## src/rtl/sd_cmd_responder.sv

```systemverilog
// ---------------------------------------------------------------------------
// sd_cmd_responder
//   Card-side responder for the SD CMD line, running on sdClk. Receives
//   48-bit host command frames, checks the transmission bit, CRC7 and end
//   bit, hands index/argument to local card logic, and then serializes the
//   48-bit (R1/R3) or 136-bit (R2) response supplied by that logic with the
//   required NCR spacing. Used for loopback bring-up of the uSD host path.
//
// Parameters
//   NCR       minimum cycles from command end bit to response start bit
//   NCR_MAX   cycles after the end bit after which an unanswered command
//             times out
//
// Ports
//   sdClk       in   SD clock, all logic on the rising edge
//   sysRstN     in   asynchronous active-low reset
//   sdCmdIn     in   CMD line input
//   sdCmdOut    out  CMD line drive value (1 whenever sdCmdEn=0)
//   sdCmdEn     out  CMD output enable
//   cmdValid    out  one-cycle pulse, received command fields valid
//   cmdIndex    out  received command index (held until next cmdValid)
//   cmdArg      out  received argument (held until next cmdValid)
//   cmdCrcErr   out  qualifies cmdValid: CRC7 mismatch or end bit 0
//   rspReady    out  high while waiting for a response from local logic
//   rspValid    in   response request, accepted on rspValid & rspReady
//   rspType     in   0 none, 1 R1-style, 2 R3, 3 R2 (136-bit)
//   rspData     in   R1/R3 payload in [31:0], R2 CID/CSD in [127:8]
//   rspTimeout  out  one-cycle pulse, no response accepted in time
//   busy        out  high in any state other than IDLE
// ---------------------------------------------------------------------------
module sd_cmd_responder #(
    parameter int NCR     = 2,
    parameter int NCR_MAX = 64
) (
    input  logic         sdClk,
    input  logic         sysRstN,
    input  logic         sdCmdIn,
    output logic         sdCmdOut,
    output logic         sdCmdEn,
    output logic         cmdValid,
    output logic [5:0]   cmdIndex,
    output logic [31:0]  cmdArg,
    output logic         cmdCrcErr,
    output logic         rspReady,
    input  logic         rspValid,
    input  logic [1:0]   rspType,
    input  logic [127:0] rspData,
    output logic         rspTimeout,
    output logic         busy
);

    localparam int WW = $clog2(NCR_MAX + 1);

    typedef enum logic [2:0] {
        S_IDLE,
        S_RX,
        S_WAIT,
        S_DLY,
        S_TX,
        S_END
    } state_t;

    state_t         r_state;
    logic [7:0]     r_bitn;     // index of the frame bit handled at this edge
    logic [6:0]     r_crc;      // running CRC7 (shared by RX and TX)
    logic [44:0]    r_rxsr;     // received bits 45..1
    logic           r_arm;      // start detection enabled (IDLE for >1 cycle)
    logic [WW-1:0]  r_wcnt;     // cycles since the end bit was sampled
    logic [1:0]     r_rtype;
    logic [127:0]   r_rdata;
    logic [135:0]   r_txsr;     // remaining TX bits, next bit at [135]
    logic           r_gencrc;   // CRC field comes from r_crc (not R3)
    logic           r_isr2;     // 136-bit frame, CRC window starts at bit 127

    logic           r_out;
    logic           r_en;
    logic           r_valid;
    logic [5:0]     r_idx;
    logic [31:0]    r_arg;
    logic           r_err;
    logic           r_tmo;

    logic           w_hs;
    logic [6:0]     w_rx_crc;
    logic           w_rx_err;
    logic [1:0]     w_ld_type;
    logic [127:0]   w_ld_data;
    logic [135:0]   w_frame;
    logic           w_load;
    logic           w_ncr_ok;
    logic           w_tx_bit;
    logic           w_tx_inwin;

    // CRC7, polynomial x^7 + x^3 + 1, one bit MSB first
    function automatic logic [6:0] crc7_step(input logic [6:0] c, input logic b);
        logic fb;
        fb = c[6] ^ b;
        return {c[5:0], 1'b0} ^ {3'b000, fb, 2'b00, fb};
    endfunction

    assign w_hs     = rspValid && (r_state == S_WAIT);
    assign w_rx_crc = crc7_step(r_crc, sdCmdIn);
    // Evaluated when the end bit is on the line: r_rxsr[6:0] is the CRC field
    assign w_rx_err = (r_rxsr[6:0] != r_crc) || !sdCmdIn;
    assign w_ncr_ok = (r_wcnt >= WW'(NCR - 1));

    // In WAIT the response comes straight from the handshake inputs so the
    // start bit can go out on the handshake edge; in DLY it is the latched copy.
    assign w_ld_type = (r_state == S_WAIT) ? rspType : r_rtype;
    assign w_ld_data = (r_state == S_WAIT) ? rspData : r_rdata;

    assign w_load = ((r_state == S_WAIT) && w_hs && (rspType != 2'd0) && w_ncr_ok) ||
                    ((r_state == S_DLY) && w_ncr_ok);

    // Full response frame, left-aligned; CRC field is zero when the CRC
    // is generated on the fly during TX.
    always_comb begin
        w_frame = '0;
        case (w_ld_type)
            2'd1:    w_frame = {2'b00, r_idx, w_ld_data[31:0], 7'h00, 1'b1, 88'h0};
            2'd2:    w_frame = {2'b00, 6'h3F, w_ld_data[31:0], 7'h7F, 1'b1, 88'h0};
            2'd3:    w_frame = {2'b00, 6'h3F, w_ld_data[127:8], 7'h00, 1'b1};
            default: w_frame = '0;
        endcase
    end

    // Bits 7..1 of a generated-CRC frame come from the running CRC, MSB first
    assign w_tx_bit   = (r_gencrc && (r_bitn >= 8'd1) && (r_bitn <= 8'd7)) ?
                        r_crc[r_bitn[2:0] - 3'd1] : r_txsr[135];
    assign w_tx_inwin = (r_bitn >= 8'd8) && (!r_isr2 || (r_bitn <= 8'd127));

    always_ff @(posedge sdClk or negedge sysRstN) begin
        if (!sysRstN) begin
            r_state  <= S_IDLE;
            r_bitn   <= '0;
            r_crc    <= '0;
            r_rxsr   <= '0;
            r_arm    <= 1'b1;
            r_wcnt   <= '0;
            r_rtype  <= '0;
            r_rdata  <= '0;
            r_txsr   <= '0;
            r_gencrc <= 1'b0;
            r_isr2   <= 1'b0;
            r_out    <= 1'b1;
            r_en     <= 1'b0;
            r_valid  <= 1'b0;
            r_idx    <= '0;
            r_arg    <= '0;
            r_err    <= 1'b0;
            r_tmo    <= 1'b0;
        end else begin
            r_valid <= 1'b0;
            r_tmo   <= 1'b0;
            // A start bit on the first IDLE cycle after leaving another state
            // is ignored.
            r_arm   <= (r_state == S_IDLE);

            case (r_state)
                S_IDLE: begin
                    if (r_arm && !sdCmdIn) begin
                        r_state <= S_RX;
                        r_bitn  <= 8'd46;
                        r_crc   <= '0;   // start bit 0 leaves a zero CRC unchanged
                    end
                end

                S_RX: begin
                    r_rxsr <= {r_rxsr[43:0], sdCmdIn};
                    r_bitn <= r_bitn - 8'd1;
                    if (r_bitn >= 8'd8)
                        r_crc <= w_rx_crc;
                    if ((r_bitn == 8'd46) && !sdCmdIn) begin
                        r_state <= S_IDLE;
                    end else if (r_bitn == 8'd0) begin
                        r_valid <= 1'b1;
                        r_idx   <= r_rxsr[44:39];
                        r_arg   <= r_rxsr[38:7];
                        r_err   <= w_rx_err;
                        r_wcnt  <= WW'(1);
                        r_state <= w_rx_err ? S_IDLE : S_WAIT;
                    end
                end

                S_WAIT: begin
                    if (w_hs) begin
                        r_rtype <= rspType;
                        r_rdata <= rspData;
                        r_wcnt  <= r_wcnt + WW'(1);
                        if (rspType == 2'd0)
                            r_state <= S_IDLE;
                        else
                            r_state <= S_DLY;   // overridden by w_load below
                    end else if (r_wcnt == WW'(NCR_MAX - 1)) begin
                        r_tmo   <= 1'b1;
                        r_state <= S_IDLE;
                    end else begin
                        r_wcnt <= r_wcnt + WW'(1);
                    end
                end

                S_DLY: begin
                    r_wcnt <= r_wcnt + WW'(1);
                end

                S_TX: begin
                    r_out  <= w_tx_bit;
                    r_txsr <= {r_txsr[134:0], 1'b0};
                    r_bitn <= r_bitn - 8'd1;
                    if (w_tx_inwin)
                        r_crc <= crc7_step(r_crc, r_txsr[135]);
                    if (r_bitn == 8'd0)
                        r_state <= S_END;
                end

                S_END: begin
                    r_en    <= 1'b0;
                    r_out   <= 1'b1;
                    r_state <= S_IDLE;
                end

                default: r_state <= S_IDLE;
            endcase

            // Start bit goes out on this edge; the rest of the frame is
            // shifted from r_txsr, bit L-2 first.
            if (w_load) begin
                r_state  <= S_TX;
                r_en     <= 1'b1;
                r_out    <= 1'b0;
                r_txsr   <= {w_frame[134:0], 1'b0};
                r_bitn   <= (w_ld_type == 2'd3) ? 8'd134 : 8'd46;
                r_crc    <= '0;
                r_gencrc <= (w_ld_type != 2'd2);
                r_isr2   <= (w_ld_type == 2'd3);
            end
        end
    end

    assign sdCmdOut   = r_out | ~r_en;
    assign sdCmdEn    = r_en;
    assign cmdValid   = r_valid;
    assign cmdIndex   = r_idx;
    assign cmdArg     = r_arg;
    assign cmdCrcErr  = r_err;
    assign rspReady   = (r_state == S_WAIT);
    assign rspTimeout = r_tmo;
    assign busy       = (r_state != S_IDLE);

endmodule

```

## config.mk

```make
export PLATFORM = asap7
export DESIGN_NAME = sd_cmd_responder
export DESIGN_NICKNAME = d
export VERILOG_FILES = /design/src/rtl/sd_cmd_responder.sv
export SDC_FILE = /design/constraint.sdc
export NUM_CORES = 1
export LEC_CHECK = 0
export BUFFER_PORTS_ARGS = -buffer_cell BUFx2_ASAP7_75t_R
export CORE_ASPECT_RATIO = 0.6
export CORE_MARGIN = 1.2
export CORE_UTILIZATION = 34
export CORNER = BC
export CTS_CLUSTER_DIAMETER = 15
export DETAILED_ROUTE_END_ITERATION = 6
export PLACE_DENSITY = 0.64
export REMOVE_ABC_BUFFERS = 1
export SYNTH_ARGS = -nofsm -noshare
export SYNTH_HDL_FRONTEND = slang
export SYNTH_SLANG_ARGS = --single-unit
```

## constraint.sdc

```tcl
# times in ps, capacitances in fF
create_clock -name sdClk -period 475 [get_ports sdClk]
set_clock_uncertainty 15 [all_clocks]
set_input_delay 23.75 -clock sdClk [delete_from_list [all_inputs] [get_ports sdClk]]
set_output_delay 23.75 -clock sdClk [all_outputs]
set_load 1 [all_outputs]
```

==> impl_metrics.py, run 1 <==
metrics = {
    "logic_synthesis": {
        "syn_area_um2": 285,
        "synth_comb_area_leader": "compound AO/OA/AOI/OAI gates",
        "synth_seq_cells": 381,
        "synth_area_per_cell_um2": 0.149,
        "yosysUniqueCellTypes": 37,
        "synth_top_area_share_pct": 50.7,
        "synth_compound_area_share_pct": 23.3,
        "synth_area_leaders": "DFFASRHQNx1 51%, AO21x1 9.0%, NOR2x1 7.4%, NAND2x1 7.1%, BUFx2 3.5%",
        "synth_common_cells": "381 x DFFASRHQNx1, 293 x AO21x1, 242 x NOR2x1, 231 x NAND2x1, 137 x BUFx2",
        "synth-simple-area-share_pct": 19.8,
        "syn_inst": 1916,
        "synth_seq_area_share_pct": 50.7,
        "yosysWarnings": 1,
        "synthFlopType": "DFFASRHQNx1",
        "synth_fa_ha_area_share_pct": 0,
        "synth_xor_area_share_pct": 0.675,
        "post-synth-top-count-cell": "DFFASRHQNx1",
        "synth.largest_area_cell": "DFFASRHQNx1",
        "async_flop_share_pct": 100,
    },
    "cells_and_area": {
        "antenna_cells": 0,
        "final_area_um2": 369,
        "layout-drive-gt1-share_pct": 37.2,
        "final_core_util_pct": 44.6,
        "num-nets-final": 3161,
        "area_delta_synth_final_pct": 29.3,
    },
    "pwr": {
        "ir_drop_mv": 3.12,
        "finalPower_uw": 1910,
        "pwr_density_cell_nw_per_um2": 5170,
        "power.leakage_uw": 0.214,
    },
    "worst_setup_path": {
        "crit_path_end_kind": "flop",
        "cp-start-kind": "flop",
        "worstPathArrival_ps": 436,
        "cp_max_fo": 114,
        "ff2ff_setup_slack_ps": 85,
        "worstSetupPathType": "reg -> reg",
        "crit_required_ps": 521,
    },
    "sta": {
        "finalCritPeriodShare_pct": 82.0,
        "slew_headroom_pct": 9.90,
        "post-route-min-period_ps": 390,
        "max_clock_freq_ghz": 2.57,
        "maxSlewViolCount": 0,
        "fin_ws_ps": 85.3,
        "setup_viol": 0,
        "worst_slew_pin_slew_ps": 288,
        "finalSetupTns_ps": 0,
        "rsz0062_at_grt": "false",
        "final_hold_viol_count": 0,
    },
    "global_route": {
        "grt_pass1_vias": 20800,
        "grt_pass1_wl_mm": 10.6,
        "grt_busiest_layer": "M2",
        "grt_usage_pct": 8.05,
        "grt_max_degree": 115,
        "m4_usage_pct": 1.97,
        "grt_remaining_overflow": 0,
        "grt.m3_usage_pct": 16.3,
        "use_m2_pct": 19.5,
    },
    "drt": {
        "wirelength_mm": 6.84,
        "drt_iter0_drc": 550,
        "ant_nets": 0,
        "wire_per_inst_um": 2.11,
        "via_count": 22600,
        "drc": 0,
        "drt_pass1_iterations": 4,
        "vias_per_cell": 6.96,
    },
    "outcome": {
        "status": "finished, final reports clean",
    },
    "clocking": {
        "clock_sink_count": 381,
        "cts_setup_buffers": 0,
        "clk-insertion-delay-late_ps": 75,
        "hold_buffers": 522,
        "clockBufferDepth": 3,
        "cts_tree": "done",
        "root_buffer": "BUFx8",
        "clkSlewWorstSetupHoldPaths_ps": 16,
        "cts_resized": 0,
        "cts_htree_levels": 1,
        "cts_buffers": 20,
    },
    "die": {
        "start_util_pct": 34.5,
        "fp-row-count": 82,
        "die_w_um": 39.8,
        "io_pins": 179,
        "die_h_um": 24.8,
        "core_um2": 826,
        "die_area_um2": 988,
    },
    "min_path": {
        "hp-class": "in -> reg",
    },
    "placement": {
        "gp_congestion": 0.571,
        "place_ws_ps": 124,
        "dpl_cell_area_um2": 313,
        "place.port_buffers": 178,
        "place_hpwl_mm": 4.20,
    },
    "flow_run": {
        "cap_violations": 0,
    },
}
## cell usage in the layout (no fill, tap or decap), types with 72 or more instances in the layout
cell / n
TIEHIx1: 381
AO21x1: 293
NOR2x1: 241
BUFx2: 829
AO32x1: 72
NAND2x1: 230
DFFASRHQNx1: 381
AND2x2: 81
INVx1: 90
OA21x2: 77
## critical path, stage by stage (launching register included)
cell         delay, ps
DFFASRHQNx1         71
INVx1               29
AO21x1              37
NAND2x2             11
BUFx6f              27
OA211x2             82
AO21x1              18
## layer usage
metal | part of all wire [%] | wire length, µm | vias to the layer above
M1 | - | - | 8367
M2 | 38 | 2570 | 12600
M3 | 49 | 3380 | 1395
M4 | 9.9 | 679 | 199
M5 | 3.0 | 203 | 0
M6 | 0 | 0 | 0
M7 | 0 | 0 | -
## state kept, by name, summed over array words and instances, names as in the netlist
| register | flops |
|---|---|
| r_out | 1 |
| r_rxsr | 45 |
| cmdIndex | 6 |
| rspTimeout | 1 |
| r_wcnt | 7 |
| r_isr2 | 1 |
| cmdArg | 32 |
| cmdCrcErr | 1 |
| cmdValid | 1 |
| r_state | 3 |
| r_bitn | 8 |
| r_txsr | 135 |
| r_rdata | 128 |
| r_arm | 1 |
| r_gencrc | 1 |
| sdCmdEn | 1 |
| r_rtype | 2 |
| r_crc | 7 |
## per-stage QoR
step	instances	hold WS, ps
2_1_floorplan	2143	-17.0
3_3_place_gp	2561	16.2
3_5_place_dp	2561	15.6
4_1_cts	3119	-23.9
5_1_grt	3247	0.507
6_report	3247	0.153
## cell type report
cell class	count	area [µm²]
tie cells	381	16.7
well taps	206	6.01
clock buffers	28	7.61
fillers	3923	458
clock inverters	8	0.627
repair buffers	862	64.1
inverters	93	4.16
flip-flops and latches	381	144
multi-input cells	1288	125
## path summary, 6_finish.rpt
kind,cells past startpoint,end,startpoint
hold reg to reg,1,r_txsr[15],r_txsr[15]
setup reg to reg,6,r_txsr[134],r_state[0]
hold / removal,6,r_rdata[109],rspData[109]
setup / recovery,6,r_txsr[134],r_state[0]
min in group asynchronous,6,r_bitn[0],sysRstN
max in group asynchronous,6,r_out,sysRstN
## logic make-up (layout without fill, tap and decap cells)
group                     count (synthesis)  after routing
and+or+nand+nor                         640            640
DFF                                     381            381
xor gates and xnor gates                 12             12
AOI/OAI and AO/OA                       636            636
other                                     1            381
buffers and inverters                   246            991
## report_power, final
part           total, µW  internal (µW)  switching, µW
Sequential           816            815          0.833
Combinational        193           95.5           97.6
Clock                897            461            436
Total               1910           1370            534
No activity file was read; power rests on OpenSTA's default activity.
==> run 2, diff against run 1 <==
==> constraint.sdc (replaced) <==
# times in ps, capacitances in fF
create_clock -name sdClk -period 370 [get_ports sdClk]
set_clock_uncertainty 15 [all_clocks]
set_input_delay 18.5 -clock sdClk [delete_from_list [all_inputs] [get_ports sdClk]]
set_output_delay 18.5 -clock sdClk [all_outputs]
set_load 1 [all_outputs]
==> run 2 against run 1 <==
  * Hold slack improved by 0.75 ps
  * Sequential share of layout area fell by 0.71 points
  * Sequential power rose by 29%
  * Routed wire length rose by 0.54%
  * Flip-flop and latch count did not move
  * Global-route usage barely moved
  * Utilization rose by 0.83 points
  * Final cell count rose by 2.5%
==> impl_metrics.py, run 2 (synthesis results as in run 1) <==
metrics = {
    "drt": {
        "wl_m3_mm": 3.45,
        "wl_m4_um": 632,
        "wirelength_mm": 6.87,
        "vias_per_cell": 6.92,
        "m2Wirelength_mm": 2.61,
        "drc": 0,
        "ant_nets": 0,
        "drt_pass1_iterations": 4,
        "wire_per_inst_um": 2.07,
        "via_count": 23000,
        "drt_iter0_drc": 585,
    },
    "pwr": {
        "ir_drop_mv": 3.95,
        "switching_power_uw": 716,
        "p_sw_share_pct": 29.2,
        "pwr_density_cell_nw_per_um2": 6540,
        "power.leakage_uw": 0.220,
        "internal-power_uw": 1740,
        "power.share.clock_pct": 46.6,
        "seq_power_share_pct": 42.6,
        "comb_power_share_pct": 10.7,
    },
    "die": {
        "core_um2": 826,
        "die_area_um2": 988,
        "die_w_um": 39.8,
        "start_util_pct": 34.5,
        "io_pins": 179,
        "die_h_um": 24.8,
        "fp-row-count": 82,
    },
    "sta": {
        "worst_slew_pin_slew_ps": 294,
        "final_hold_viol_count": 0,
        "maxSlewViolCount": 0,
        "hold_ws_ps": 0.902,
        "setup_viol": 0,
        "finalCritPeriodShare_pct": 92.4,
        "rsz0062_at_grt": "false",
        "slew_headroom_pct": 8.23,
        "post-route-min-period_ps": 342,
        "max_clock_freq_ghz": 2.93,
    },
    "worst_setup_path": {
        "crit_path_end_kind": "flop",
        "r2r-end": "r_txsr[50]",
        "r2r_cells": 4,
        "cp-start-kind": "flop",
        "endpoint": "r_txsr[50]",
        "ff2ff_setup_slack_ps": 28,
        "worstPathArrival_ps": 381,
        "reg2reg_from": "r_state[2]",
        "crit_required_ps": 409,
        "crit_path_start": "r_state[2]",
        "cp_max_fo": 77,
        "worstSetupPathType": "reg -> reg",
    },
    "cells_and_area": {
        "final_core_util_pct": 45.4,
        "layout_commonest_cell": "BUFx2",
        "num-nets-final": 3242,
        "final_cell_mix": "892 x BUFx2, 381 x DFFASRHQNx1, 381 x TIEHIx1, 293 x AO21x1, 241 x NOR2x1",
        "seq_area_um2": 144,
        "top_regs": "r_txsr x135, r_rdata x128, r_rxsr x45",
        "antenna_cells": 0,
        "layout-drive-gt1-share_pct": 38.8,
        "area_delta_synth_final_pct": 31.7,
        "top_register": "r_txsr",
        "largest_reg_flops": 135,
        "multi_input_area_um2": 125,
        "fillCellCount": 3962,
    },
    "clocking": {
        "cts_setup_buffers": 0,
        "cts_tree": "done",
        "cts_buffers": 20,
        "clockBufferDepth": 3,
        "cts_resized": 0,
        "clock_sink_count": 381,
        "root_buffer": "BUFx8",
        "cts_htree_levels": 1,
        "clkSlewWorstSetupHoldPaths_ps": 22,
        "hold_buffers": 523,
        "clk-insertion-delay-late_ps": 75,
    },
    "global_route": {
        "grt_max_degree": 78,
        "grt_usage_pct": 8.07,
        "grt_pass1_wl_mm": 10.6,
        "grt_remaining_overflow": 0,
        "grt_pass1_vias": 20800,
    },
    "placement": {
        "place_hpwl_mm": 4.27,
        "gp_congestion": 0.574,
        "place.port_buffers": 178,
    },
    "flow_run": {
        "cap_violations": 0,
    },
    "min_path": {
        "hp-class": "in -> reg",
    },
    "outcome": {
        "status": "finished, final reports clean",
    },
}
-- run 2: cell types whose count changed in the layout (fill, tap and decap cells not counted), sizes merged --
cell / delta
BUF: +78
CKINVDC: +2
-- run 2: cell type report --
cell class	instances	share of cell area (%)
clock buffer	25	1.86
clock inverter	10	0.392
inverter	93	1.11
multi-input combinational	1288	33.3
sequential	381	38.5
tap	206	1.60
tie	381	4.44
timing repair buffer	943	18.8
-- run 2: critical path: stages, from the launching register on --
cell and delay, ps:
DFFASRHQNx1 86, NOR2x2 38, BUFx6f 31, NAND2x1 36, AO32x1 23
-- run 2: stage by stage --
stage,TNS (ps),cell area (µm²),cells,worst slack (ps),total power [µW]
finish,0,375,3327,28.3,2450
global route,0,375,3327,19.1,2520
CTS,0,362,3136,32.0,2420
detailed placement,0,315,2578,51.0,1200
global placement,0,315,2578,54.9,1200
floorplan,-91670,290,2143,-464,1120
-- run 2: metal layers --
layer  vias to the layer above  share of wire [%]  GRT usage (%)
M1                        8528                  -              -
M2                       12900                 38           19.7
M3                        1395                 50           16.5
M4                         197                9.2           1.63
M5                           0                2.7           1.52
M6                           0                  0              0
M7                           -                  0              0
-- run 2: power by group through the flow --
| stage | Clock, µW | Sequential (µW) | Combinational, µW |
|---|---|---|---|
| 2_1_floorplan | 0 | 1070 | 44.8 |
| 3_3_place_gp | 0 | 1070 | 123 |
| 3_5_place_dp | 0 | 1070 | 124 |
| 4_1_cts | 1160 | 1050 | 217 |
| 5_1_grt | 1200 | 1040 | 279 |
| 6_report | 1140 | 1050 | 264 |
-- run 2: worst min path at each step --
stage               cells past startpoint            to   startpoint
floorplan                               0         r_arm      sysRstN
detailed placement                      1  r_rdata[113]      sysRstN
global route                            7   r_rdata[31]  rspData[31]
finish                                  7   r_rdata[17]  rspData[17]
CTS                                     4     r_rxsr[0]      sdCmdIn
global placement                        1  r_rdata[113]      sysRstN
==> run 3, diff against run 2 <==
==> constraint.sdc (replaced) <==
# times in ps, capacitances in fF
create_clock -name sdClk -period 350 [get_ports sdClk]
set_clock_uncertainty 15 [all_clocks]
set_input_delay 17.5 -clock sdClk [delete_from_list [all_inputs] [get_ports sdClk]]
set_output_delay 17.5 -clock sdClk [all_outputs]
set_load 1 [all_outputs]
==> run 3 against run 2 <==
  * Fmax up 7.4%
  * Final cell count decreased by 0.24%
  * Routed wire length up 2.5%
  * Non-clock buffer count fell by 7
  * Sequential share of layout area is essentially flat
  * Highest routed layer is now M6
==> impl_metrics.py, run 3 (synthesis results as in run 1) <==
metrics = {
    "sta": {
        "finalSetupTns_ps": 0,
        "rsz0062_at_grt": "false",
        "worst_slew_pin_slew_ps": 213,
        "slew_headroom_pct": 33.4,
        "fin_ws_ps": 31.8,
        "max_clock_freq_ghz": 3.14,
        "maxSlewViolCount": 0,
        "final_hold_viol_count": 0,
        "post-route-min-period_ps": 318,
        "finalCritPeriodShare_pct": 90.9,
        "setup_viol": 0,
    },
    "pwr": {
        "pwr_density_cell_nw_per_um2": 6870,
        "seq_power_share_pct": 42.9,
        "switching_power_uw": 726,
        "p_sw_share_pct": 28.2,
        "comb_power_share_pct": 10.8,
        "power.share.clock_pct": 46.2,
        "ir_drop_mv": 5.44,
        "power.leakage_uw": 0.220,
        "internal-power_uw": 1850,
    },
    "worst_setup_path": {
        "slowest_delay_ps": 76,
        "crit_top_cell": "AND2x2",
        "cp_max_fo": 26,
        "crit_path_end_kind": "flop",
        "worstSetupPathType": "reg -> reg",
        "worstPathArrival_ps": 358,
        "crit_required_ps": 389,
        "cp_slowest_cell": "DFFASRHQNx1",
        "cp_num_buf_inv": 0,
        "cpLargestDelayFamily": "simple AND/OR/NAND/NOR gates",
        "crit_chain": "NAND2x1 > OR3x1 > AND2x2 > XNOR2x2 > AND2x2 > AO221x1",
        "cp-start-kind": "flop",
    },
    "drt": {
        "ant_nets": 0,
        "wirelength_mm": 7.04,
        "wire_per_inst_um": 2.12,
        "drt_iter0_drc": 575,
        "drt_pass1_iterations": 6,
        "via_count": 23100,
        "drc": 0,
        "vias_per_cell": 6.95,
    },
    "placement": {
        "place.port_buffers": 178,
        "place_hpwl_mm": 4.30,
        "gp_congestion": 0.570,
        "placed_cells": 2579,
        "place_ws_ps": 42.5,
    },
    "min_path": {
        "hp-class": "in -> reg",
    },
    "global_route": {
        "grt_remaining_overflow": 0,
        "grt_pass1_wl_mm": 10.8,
        "grt_max_degree": 76,
        "grt_usage_pct": 8.20,
        "grt_pass1_vias": 21000,
    },
    "clocking": {
        "clock_sink_count": 381,
        "cts_htree_levels": 1,
        "cts_tree": "done",
        "clkSlewWorstSetupHoldPaths_ps": 19,
        "cts_buffers": 20,
        "clk-insertion-delay-late_ps": 71,
        "clockBufferDepth": 3,
        "root_buffer": "BUFx8",
    },
    "cells_and_area": {
        "antenna_cells": 0,
        "multi_input_area_um2": 125,
        "layout-drive-gt1-share_pct": 38.7,
        "layout_commonest_cell": "BUFx2",
        "final_cells": 3319,
        "largest_reg_flops": 135,
        "final_cell_mix": "887 x BUFx2, 381 x DFFASRHQNx1, 381 x TIEHIx1, 293 x AO21x1, 241 x NOR2x1",
        "top_regs": "r_txsr x135, r_rdata x128, r_rxsr x45",
        "num-nets-final": 3235,
        "top_register": "r_txsr",
        "area_delta_synth_final_pct": 31.6,
        "seq_area_um2": 144,
        "fillCellCount": 3822,
    },
    "die": {
        "io_pins": 179,
        "die_w_um": 39.8,
        "die_area_um2": 988,
        "start_util_pct": 34.5,
        "fp-row-count": 82,
        "core_um2": 826,
        "die_h_um": 24.8,
    },
    "flow_run": {
        "cap_violations": 0,
    },
    "outcome": {
        "status": "finished, final reports clean",
    },
}
==> run 3: what timing repair did <==
action	4_1_cts	5_1_grt
setup buffers	0	0
endpoints found under the hold margin	458	170
hold buffers	524	182
==> run 3: final timing paths <==
check | slack (ps) | to | start | cells after the start
max in group asynchronous | 181 | r_arm | sysRstN | 6
max | 32 | r_txsr[97] | r_state[2] | 6
min reg2reg | 24 | r_txsr[15] | r_txsr[15] | 1
min in group asynchronous | 22 | r_rdata[12] | sysRstN | 6
min | 3 | r_rdata[113] | rspData[113] | 7
max reg2reg | 32 | r_txsr[97] | r_state[2] | 6
==> run 3: power groups by stage <==
stage / Sequential [µW] / Combinational, µW / Clock [µW]
floorplan: 1140 / 47.3 / 0
global placement: 1140 / 131 / 0
detailed placement: 1140 / 132 / 0
CTS: 1110 / 231 / 1200
global route: 1100 / 294 / 1250
finish: 1110 / 279 / 1190
==> run 3: worst reg2reg max path: cells and delay by family, from the launching register on <==
family / cells / stage delay, ps
AO/OA/AOI/OAI: 1 / 27
AND/OR/NAND/NOR: 4 / 134
XOR/XNOR: 1 / 51
flip-flops: 1 / 76
==> run 3: per-stage QoR <==
stage | utilization, % | power, µW | instance area, µm² | hold WS (ps)
floorplan | - | 1180 | 290 | -23.3
global placement | 38.2 | 1270 | 316 | 15.6
detailed placement | 38.2 | 1270 | 316 | 14.9
CTS | 43.8 | 2540 | 362 | -40.2
global route | 45.4 | 2650 | 375 | -0.326
finish | 45.4 | 2580 | 375 | 3.36
==> run 3: cell type report <==
class                           count  share of cell area, %
Clock buffer                       30                   2.01
Clock inverter                      4                 0.0894
Inverter                           93                   1.11
Multi-Input combinational cell   1288                   33.3
Sequential cell                   381                   38.5
Tap cell                          206                   1.60
Tie cell                          381                   4.44
Timing Repair Buffer              936                   18.9
==> run 3: per-layer routing <==
metal	global-route usage [%]	up-vias	wire, µm
M1	-	8513	-
M2	20.0	12900	2680
M3	16.9	1442	3510
M4	1.54	200	632
M5	1.63	5	218
M6	0	0	4
M7	0	-	0
